`src/rtl/sfifo_pkg.sv`:
```
// rtl/sfifo_pkg.sv - shared constants and types for the FIFO read-side streamer
package sfifo_pkg;

    localparam int FIFO_RD_LAT  = 1;
    localparam int RD_BUF_DEPTH = 2;

    typedef logic [1:0] occ_t;

endpackage

```
`src/rtl/sfifo_rd_stream_if.sv`:
```
// rtl/sfifo_rd_stream_if.sv - FIFO read port plus valid/ready stream bundle
interface sfifo_rd_stream_if #(
    parameter int WIDTH = 8
);
    logic             fifo_rempty;
    logic [WIDTH-1:0] fifo_rdata;
    logic             fifo_rinc;
    logic             m_valid;
    logic             m_ready;
    logic [WIDTH-1:0] m_data;

    modport master (
        input  fifo_rempty, fifo_rdata, m_ready,
        output fifo_rinc, m_valid, m_data
    );

    modport slave (
        output fifo_rempty, fifo_rdata, m_ready,
        input  fifo_rinc, m_valid, m_data
    );
endinterface

```
`src/rtl/sfifo_rd_skid.sv`:
```
// rtl/sfifo_rd_skid.sv - 2-entry prefetch buffer; pop shifts slot1 to head, capture fills first free slot
module sfifo_rd_skid
    import sfifo_pkg::*;
#(
    parameter int WIDTH = 8
) (
    input  logic             clk,
    input  logic             rst_n,
    input  logic             i_pop,
    input  logic             i_cap,
    input  logic [WIDTH-1:0] i_din,
    output occ_t             o_cnt,
    output logic [WIDTH-1:0] o_head
);

    occ_t             r_cnt;
    occ_t             w_cnt_pop;
    occ_t             w_cnt_nxt;
    logic [WIDTH-1:0] r_slot0;
    logic [WIDTH-1:0] r_slot1;
    logic [WIDTH-1:0] w_slot0_nxt;
    logic [WIDTH-1:0] w_slot1_nxt;

    // Shift first, then place the incoming word behind whatever survived the pop.
    always_comb begin
        w_slot0_nxt = r_slot0;
        w_slot1_nxt = r_slot1;
        w_cnt_pop   = r_cnt;
        if (i_pop) begin
            w_slot0_nxt = r_slot1;
            w_cnt_pop   = r_cnt - occ_t'(1);
        end
        w_cnt_nxt = w_cnt_pop;
        if (i_cap) begin
            if (w_cnt_pop == occ_t'(0)) begin
                w_slot0_nxt = i_din;
            end else begin
                w_slot1_nxt = i_din;
            end
            w_cnt_nxt = w_cnt_pop + occ_t'(1);
        end
    end

    always_ff @(posedge clk or negedge rst_n) begin
        if (!rst_n) begin
            r_cnt   <= '0;
            r_slot0 <= '0;
            r_slot1 <= '0;
        end else begin
            r_cnt   <= w_cnt_nxt;
            r_slot0 <= w_slot0_nxt;
            r_slot1 <= w_slot1_nxt;
        end
    end

    assign o_cnt  = r_cnt;
    assign o_head = r_slot0;

endmodule

```
`src/rtl/sfifo_rd_stream.sv`:
```
// rtl/sfifo_rd_stream.sv - drains the sync FIFO read port into a valid/ready stream
// Optional delivered-word counter on rd_count when RD_STATS_EN is defined.
module sfifo_rd_stream
    import sfifo_pkg::*;
#(
    parameter int WIDTH     = 8,
    parameter int CNT_WIDTH = 16
) (
    input  logic                 clk,
    input  logic                 rst_n,
    sfifo_rd_stream_if.master    bus
`ifdef RD_STATS_EN
    ,
    output logic [CNT_WIDTH-1:0] rd_count
`endif
);

    logic                   w_pop;
    logic                   w_cap;
    occ_t                   w_cnt;
    logic [WIDTH-1:0]       w_head;
    logic [2:0]             w_credit;
    logic [FIFO_RD_LAT-1:0] r_inflight;

    assign w_cap       = r_inflight[FIFO_RD_LAT-1];
    assign bus.m_valid = (w_cnt != occ_t'(0));
    assign bus.m_data  = w_head;
    assign w_pop       = bus.m_valid & bus.m_ready;

    // Words held plus words still in the FIFO pipe, after this cycle's pop leaves.
    assign w_credit      = 3'(w_cnt) + 3'($countones(r_inflight)) - 3'(w_pop);
    assign bus.fifo_rinc = rst_n & ~bus.fifo_rempty & (w_credit < 3'(RD_BUF_DEPTH));

    always_ff @(posedge clk or negedge rst_n) begin
        if (!rst_n) begin
            r_inflight <= '0;
        end else begin
            r_inflight <= FIFO_RD_LAT'({r_inflight, bus.fifo_rinc});
        end
    end

    sfifo_rd_skid #(
        .WIDTH (WIDTH)
    ) u_skid (
        .clk    (clk),
        .rst_n  (rst_n),
        .i_pop  (w_pop),
        .i_cap  (w_cap),
        .i_din  (bus.fifo_rdata),
        .o_cnt  (w_cnt),
        .o_head (w_head)
    );

`ifdef RD_STATS_EN
    logic [CNT_WIDTH-1:0] r_rd_count;

    always_ff @(posedge clk or negedge rst_n) begin
        if (!rst_n) begin
            r_rd_count <= '0;
        end else if (w_pop) begin
            r_rd_count <= r_rd_count + CNT_WIDTH'(1);
        end
    end

    assign rd_count = r_rd_count;
`endif

endmodule

```
`src/flat_wrapper.sv`:
```
// flat-port wrapper written by rule: the top's interface ports become plain ports
module sfifo_rd_stream_flat import sfifo_pkg::*;
#(
    parameter int WIDTH     = 8,
    parameter int CNT_WIDTH = 16
)
  (clk, rst_n, bus_fifo_rempty, bus_fifo_rdata, bus_m_ready, bus_fifo_rinc, bus_m_valid, bus_m_data);
  sfifo_rd_stream_if #(.WIDTH(WIDTH)) bus_i ();
  input  logic clk;
  input  logic rst_n;
  input wire logic [$bits(bus_i.fifo_rempty)-1:0] bus_fifo_rempty;
  input wire logic [$bits(bus_i.fifo_rdata)-1:0] bus_fifo_rdata;
  input wire logic [$bits(bus_i.m_ready)-1:0] bus_m_ready;
  output wire logic [$bits(bus_i.fifo_rinc)-1:0] bus_fifo_rinc;
  output wire logic [$bits(bus_i.m_valid)-1:0] bus_m_valid;
  output wire logic [$bits(bus_i.m_data)-1:0] bus_m_data;
  assign bus_i.fifo_rempty = bus_fifo_rempty;
  assign bus_i.fifo_rdata = bus_fifo_rdata;
  assign bus_i.m_ready = bus_m_ready;
  assign bus_fifo_rinc = bus_i.fifo_rinc;
  assign bus_m_valid = bus_i.m_valid;
  assign bus_m_data = bus_i.m_data;
  sfifo_rd_stream #(.WIDTH(WIDTH), .CNT_WIDTH(CNT_WIDTH)) u_core (.clk(clk), .rst_n(rst_n), .bus(bus_i));
endmodule
```
`config.mk`:
```
export PLATFORM = asap7
export DESIGN_NAME = sfifo_rd_stream_flat
export DESIGN_NICKNAME = d
export VERILOG_FILES = /design/src/rtl/sfifo_pkg.sv /design/src/rtl/sfifo_rd_stream_if.sv /design/src/rtl/sfifo_rd_skid.sv /design/src/rtl/sfifo_rd_stream.sv /design/src/flat_wrapper.sv
export SDC_FILE = /design/constraint.sdc
export NUM_CORES = 1
export LEC_CHECK = 0
export ABC_AREA = 1
export BUFFER_PORTS_ARGS = -buffer_cell BUFx2_ASAP7_75t_R
export CORE_AREA = 1.2 1.2 6.6 6.8
export CORNER = WC
export DETAILED_ROUTE_END_ITERATION = 12
export DIE_AREA = 0 0 7.8 8
export PLACE_DENSITY = 0.84
export SLEW_MARGIN = 10
export SYNTH_ARGS = -nofsm -noshare
export SYNTH_HDL_FRONTEND = slang
export SYNTH_HIERARCHICAL = 1
export SYNTH_MINIMUM_KEEP_SIZE = 0
export SYNTH_SLANG_ARGS = --single-unit
```
`constraint.sdc`:
```
# times in ps, capacitances in fF
create_clock -name clk -period 1115 [get_ports clk]
set_input_delay 334.5 -clock clk [delete_from_list [all_inputs] [get_ports clk]]
set_output_delay 334.5 -clock clk [all_outputs]
set_load 0.5 [all_outputs]
```
==> results of run 1 <==
-- flip-flops by register name (all words and copies together) (netlist names) --
name	flops
u_core/r_inflight	1
u_core/u_skid/o_cnt	2
u_core/u_skid/o_head	8
u_core/u_skid/r_slot1	8
-- layout make-up --
class,count,area [sq um],area share [%]
clock buffers,4,0.292,1.45
inverters,17,0.846,4.21
multi-input cells,74,8.15,40.6
flip-flops and latches,19,7.20,35.8
well taps,40,1.17,5.81
tie cells,19,0.831,4.14
repair buffers,22,1.60,7.98
-- placed cells by master (no fill, tap or decap) --
cell / synthesis / routed
AOI21x1: 17 / 17
TIEHIx1: 2 / 19
OAI21x1: 11 / 11
XNOR2x1: 1 / 1
OA21x2: 1 / 1
NOR2x2: 4 / 4
AND2x4: 1 / 1
NOR2x1: 23 / 23
NAND2x2: 3 / 3
AND2x2: 2 / 2
INVx1: 12 / 12
XOR2x2: 2 / 2
AO31x2: 1 / 1
BUFx2: 0 / 26
NAND2x1: 8 / 8
INVx4: 1 / 1
INVx2: 4 / 4
DFFASRHQNx1: 19 / 19
-- worst max-delay path by stage --
stage,endpoint,cells after the start,startpoint,slack [ps]
finish,bus_fifo_rinc,6,rst_n,235
global route,bus_fifo_rinc,6,rst_n,211
CTS,bus_fifo_rinc,6,rst_n,227
detailed placement,bus_fifo_rinc,6,rst_n,228
global placement,bus_fifo_rinc,6,rst_n,244
floorplan,bus_fifo_rinc,3,bus_m_ready,375
-- cell families after synthesis --
group | after synthesis
AO/OA/AOI/OAI | 30
XOR/XNOR | 3
buffers and inverters | 20
flip-flops | 19
other | 2
AND/OR/NAND/NOR | 41
-- worst max-delay path, cell delays in order --
cell	delay (ps)
BUFx2	71
INVx1	37
NOR2x1	27
OAI21x1	26
NOR2x2	19
BUFx2	28
-- power by group through the flow --
stage          registers, mW  clock network (mW)  logic [mW]
2_1_floorplan         0.0328                   0      0.0343
3_3_place_gp          0.0352                   0      0.0389
3_5_place_dp          0.0354                   0      0.0395
4_1_cts               0.0349             0.00762      0.0396
5_1_grt               0.0353             0.00814      0.0421
6_report              0.0348             0.00752      0.0390
-- Yosys cell counts --
master / n
NOR2x1: 23
DFFASRHQNx1: 19
AOI21x1: 17
INVx1: 12
OAI21x1: 11
NAND2x1: 8
INVx2: 4
NOR2x2: 4
NAND2x2: 3
AND2x2: 2
BUFx3: 2
TIEHIx1: 2
XOR2x2: 2
AND2x4: 1
AO31x2: 1
BUFx6f: 1
INVx4: 1
OA21x2: 1
XNOR2x1: 1
-- per-layer routing --
layer	track usage [%]	up-vias	wire length, um
M1	-	412	-
M2	10.8	528	86
M3	10.8	43	122
M6	0	0	0
M7	0	-	0
M4	1.75	20	15
M5	2.93	0	19
==> flow_metrics.py, run 1 <==
metrics = {
    "clock_tree": {
        "htree_num_levels": 1,
        "cts_buffers": 3,
        "cts.repair.resized": 0,
        "clk_latency_ps": 67,
        "cts_root_buf": "BUFx2",
        "clock_path_buffers": 2,
        "clk_pin_slew_worst_paths_ps": 51,
        "cts_tree": "built",
        "post-cts-setup-buffer-count": 0,
        "cts.sinks": 19,
        "postCtsHoldBufs": 0,
    },
    "yosys": {
        "synth_comb_area_leader": "simple AND/OR/NAND/NOR gates",
        "ys_ff_latch": 19,
        "synth_area_sq_um": 16.6,
        "yosys.area_share.simple_pct": 24.4,
        "syn_area_per_cell_sq_um": 0.144,
        "synth_cell_type_count": 19,
        "yosys.area.top_type_share_pct": 43.4,
        "synthAdderAreaFrac_pct": 0,
        "yosysWarnings": 34,
        "netlist_top_cells_area": "DFFASRHQNx1, NOR2x1, AOI21x1",
        "yosysSeqAreaShare_pct": 43.4,
        "synth_top_cell_by_area": "DFFASRHQNx1",
        "syn_inst": 115,
        "synth-compound-area-share_pct": 21.7,
        "synth_xor_area_share_pct": 2.99,
    },
    "drt": {
        "drt-initial-drc-count": 24,
        "wl_per_cell_um": 1.26,
        "drc": 0,
        "drt_first_pass_iters": 2,
        "viasPerCell": 5.14,
        "finalWirelength_um": 245,
        "num_vias": 1003,
        "detail-route-antenna-nets": 0,
    },
    "setup_path": {
        "reg2reg_from": "u_core/u_skid/o_cnt[1]",
        "critical_path_required_ps": 781,
        "rrSetupSlack_ps": 547,
        "cp_max_fo": 20,
        "critPathCaptureType": "output port",
        "worst-setup-path-type": "in2out",
        "start_kind": "input port",
        "crit_arrival_ps": 545,
        "rr_endpoint": "u_core/u_skid/r_slot1[0]",
        "r2r_cells": 9,
    },
    "floorplanning": {
        "die_area_sq_um": 62.4,
        "rows": 20,
        "core-area_sq_um": 28.9,
        "die_x_um": 7.80,
        "die_y_um": 8,
        "io_pins": 22,
        "start_util_pct": 57.5,
    },
    "global_route": {
        "gr-usage-all-layers_pct": 5.36,
        "grt_first_pass_wirelength_um": 442,
        "grt_pass1_vias": 1071,
        "grt_start_max_net_pins": 21,
        "overflow": 0,
    },
    "layout": {
        "finalNetCount": 168,
        "fin_util_pct": 69.6,
        "diodes": 0,
        "syn_to_final_growth_pct": 21.0,
        "design_area_sq_um": 20.1,
        "fill_cells": 174,
        "drive_gt1_share_pct": 29.0,
        "finalNonFillerCells": 195,
    },
    "place": {
        "place_ws_ps": 228,
        "postPlaceCellArea_sq_um": 19.8,
        "dp_cells": 191,
        "gp_congestion": 0.499,
        "portBuffers": 21,
        "dp_hpwl_um": 210,
    },
    "timing": {
        "worst_slew_pin_slew_ps": 218,
        "finalCritPeriodShare_pct": 78.9,
        "drv_slew": 0,
        "slew-limit-headroom_pct": 32.0,
        "skew_ps": 7.12,
        "fin_crit_ps": 880,
        "finalSetupViolations": 0,
        "rsz0062_at_grt": "false",
        "final-hold-violation-count": 0,
        "fmax_mhz": 1140,
        "worst_slack_ps": 235,
        "holdWs_ps": 85.9,
        "tns_ps": 0,
    },
    "worst_hold_path": {
        "holdPathStages": 1,
        "min_path_type": "reg2reg",
        "min-delay-start": "u_core/u_skid/r_slot1[0]",
        "hold_path_end": "u_core/u_skid/r_slot1[0]",
    },
    "power_and_ir_drop": {
        "p_switching_mw": 0.0336,
        "power_mw": 0.0814,
        "switching_share_pct": 41.4,
        "power.internal_mw": 0.0475,
        "p_comb_share_pct": 47.9,
        "power.share.clock_pct": 9.2,
        "pwr-share-seq_pct": 42.8,
        "ir_drop_v": 0.00216,
        "powerDensity_mw_per_mm2": 4050,
        "p_leak_nw": 169,
    },
    "run_status": {
        "outcome": "finished clean",
    },
    "flow_run": {
        "max_cap_violations": 0,
    },
}
No activity file was read; power rests on OpenSTA's default activity.
==> run 2, diff against run 1 <==
--- a/config.mk
+++ b/config.mk
@@ -7,11 +7,11 @@
 export LEC_CHECK = 0
 export ABC_AREA = 1
 export BUFFER_PORTS_ARGS = -buffer_cell BUFx2_ASAP7_75t_R
-export CORE_AREA = 1.2 1.2 6.6 6.8
+export CORE_AREA = 1.2 1.2 6.8 7
 export CORNER = WC
 export DETAILED_ROUTE_END_ITERATION = 12
-export DIE_AREA = 0 0 7.8 8
-export PLACE_DENSITY = 0.84
+export DIE_AREA = 0 0 8 8.2
+export PLACE_DENSITY = 0.79
 export SLEW_MARGIN = 10
 export SYNTH_ARGS = -nofsm -noshare
 export SYNTH_HDL_FRONTEND = slang
==> constraint.sdc (replaced) <==
# times in ps, capacitances in fF
create_clock -name clk -period 890 [get_ports clk]
set_input_delay 267 -clock clk [delete_from_list [all_inputs] [get_ports clk]]
set_output_delay 267 -clock clk [all_outputs]
set_load 0.5 [all_outputs]
==> run 2 against run 1 <==
Against the previous run: combinational power grew 26%; cell count unchanged; first-iteration DRC count down 46%; clock power increased by 66%; critical path depth unchanged; clock skew fell by 0.55 ps; non-clock buffer count is the same; critical path type unchanged; critical endpoint unchanged.
==> flow_metrics.py, run 2 (synthesized netlist as in run 1, its figures left out) <==
metrics = {
    "run_status": {
        "outcome": "finished clean",
    },
    "setup_path": {
        "r2r_cells": 9,
        "rrSetupSlack_ps": 265,
        "cp_common_cell": "BUFx2",
        "reg2reg_from": "u_core/u_skid/o_cnt[1]",
        "start_kind": "input port",
        "cp_max_fo": 20,
        "crit_start": "rst_n",
        "path_cells": "BUFx2 > INVx1 > NOR2x1 > OAI21x1 > NOR2x2 > BUFx2",
        "critical_path_required_ps": 623,
        "path_delay_family": "buffers and inverters",
        "critPathSlowestCell": "BUFx2",
        "rr_endpoint": "u_core/u_skid/r_slot1[1]",
        "critPathCaptureType": "output port",
        "worst-setup-path-type": "in2out",
        "slowest_delay_ps": 71,
        "crit_buf_inv": 3,
        "crit_arrival_ps": 471,
    },
    "clock_tree": {
        "cts_root_buf": "BUFx2",
        "htree_num_levels": 1,
        "clk_latency_ps": 69,
        "post-cts-setup-buffer-count": 0,
        "clock_path_buffers": 2,
        "cts_tree": "built",
        "cts.repair.resized": 0,
        "cts.sinks": 19,
        "clk_pin_slew_worst_paths_ps": 52,
        "postCtsHoldBufs": 0,
        "cts_buffers": 3,
    },
    "timing": {
        "finalSetupViolations": 0,
        "final-hold-violation-count": 0,
        "skew_ps": 6.58,
        "drv_slew": 0,
        "fin_crit_ps": 738,
        "holdWs_ps": 85.7,
        "tns_ps": 0,
        "finalCritPeriodShare_pct": 82.9,
        "rsz0062_at_grt": "false",
        "fmax_mhz": 1360,
        "slew-limit-headroom_pct": 33.7,
        "worst_slew_pin_slew_ps": 212,
    },
    "layout": {
        "finalNonFillerCells": 195,
        "drive_gt1_share_pct": 29.0,
        "final_common_cell": "BUFx2",
        "finalNetCount": 168,
        "fill_cells": 164,
        "design_area_sq_um": 20.2,
        "most-common-layout-cells": "BUFx2, NOR2x1, DFFASRHQNx1, TIEHIx1, AOI21x1",
        "syn_to_final_growth_pct": 21.8,
        "diodes": 0,
    },
    "power_and_ir_drop": {
        "power_mw": 0.105,
        "p_comb_share_pct": 46.7,
        "pwr-share-seq_pct": 41.4,
        "p_leak_nw": 172,
        "switching_share_pct": 40.4,
        "ir_drop_v": 0.00259,
        "power.share.clock_pct": 11.9,
        "power.internal_mw": 0.0624,
        "p_switching_mw": 0.0424,
        "powerDensity_mw_per_mm2": 5190,
    },
    "drt": {
        "drt-initial-drc-count": 13,
        "wl_per_cell_um": 1.25,
        "num_vias": 1014,
        "finalWirelength_um": 244,
        "drt_first_pass_iters": 2,
        "detail-route-antenna-nets": 0,
        "drc": 0,
        "viasPerCell": 5.20,
    },
    "place": {
        "gp_congestion": 0.474,
        "postPlaceCellArea_sq_um": 19.8,
        "dp_cells": 191,
        "dp_hpwl_um": 204,
        "portBuffers": 21,
    },
    "floorplanning": {
        "start_util_pct": 55.8,
        "die_x_um": 8,
        "io_pins": 22,
        "die_y_um": 8.20,
        "die_area_sq_um": 65.6,
        "core-area_sq_um": 29.7,
        "rows": 20,
    },
    "global_route": {
        "grt_pass1_vias": 1057,
        "gr-usage-all-layers_pct": 5.22,
        "grt_start_max_net_pins": 21,
        "overflow": 0,
        "grt_first_pass_wirelength_um": 452,
    },
    "worst_hold_path": {
        "holdPathStages": 1,
        "min-delay-start": "u_core/u_skid/r_slot1[4]",
        "min_path_type": "reg2reg",
        "hold_path_end": "u_core/u_skid/r_slot1[4]",
    },
    "flow_run": {
        "max_cap_violations": 0,
    },
}
[run 2: changes by cell type in the layout (fill, tap and decap cells not counted)]
cell | before | now
BUFx10 | 0 | 1
BUFx2 | 26 | 25
[run 2: worst reg2reg max path, delay by kind of cell (launching register included)]
| family | cells | stage delay (ps) |
|---|---|---|
| AO/OA/AOI/OAI | 2 | 121 |
| XOR/XNOR | 1 | 38 |
| buffers and inverters | 3 | 172 |
| flip-flops | 1 | 185 |
| AND/OR/NAND/NOR | 3 | 82 |
[run 2: worst max-delay path by stage]
stage	end	slack, ps	cells after the start
global placement	bus_fifo_rinc	155	6
global route	bus_fifo_rinc	137	6
finish	bus_fifo_rinc	152	6
detailed placement	bus_fifo_rinc	150	6
CTS	bus_fifo_rinc	149	6
floorplan	bus_fifo_rinc	285	3
[run 2: power by group through the flow]
stage | logic [mW] | registers [mW] | clock network, mW
3_5_place_dp | 0.0496 | 0.0443 | 0
4_1_cts | 0.0498 | 0.0436 | 0.0126
5_1_grt | 0.0530 | 0.0443 | 0.0132
6_report | 0.0491 | 0.0435 | 0.0125
2_1_floorplan | 0.0429 | 0.0411 | 0
3_3_place_gp | 0.0488 | 0.0440 | 0
[run 2: per-layer routing]
metal	vias up	routed length, um	global-route usage, %
M1	412	-	-
M2	536	89	10.9
M3	47	121	10.3
M4	19	15	1.51
M5	0	18	2.98
M6	0	0	0
M7	-	0	0
[run 2: metrics by stage]
stage          worst slack [ps]  utilization, %
5_1_grt                     137            68.0
3_5_place_dp                150            66.6
4_1_cts                     149            68.0
2_1_floorplan               285               -
6_report                    152            68.0
3_3_place_gp                155            66.6
[run 2: area by class of cell]
type,instances,area [sq um],share of cell area [%]
multi-input combinational,74,8.15,40.3
tap,40,1.17,5.77
timing repair buffer,22,1.60,7.93
sequential,19,7.20,35.6
inverter,17,0.846,4.18
tie,19,0.831,4.11
clock buffer,4,0.423,2.09
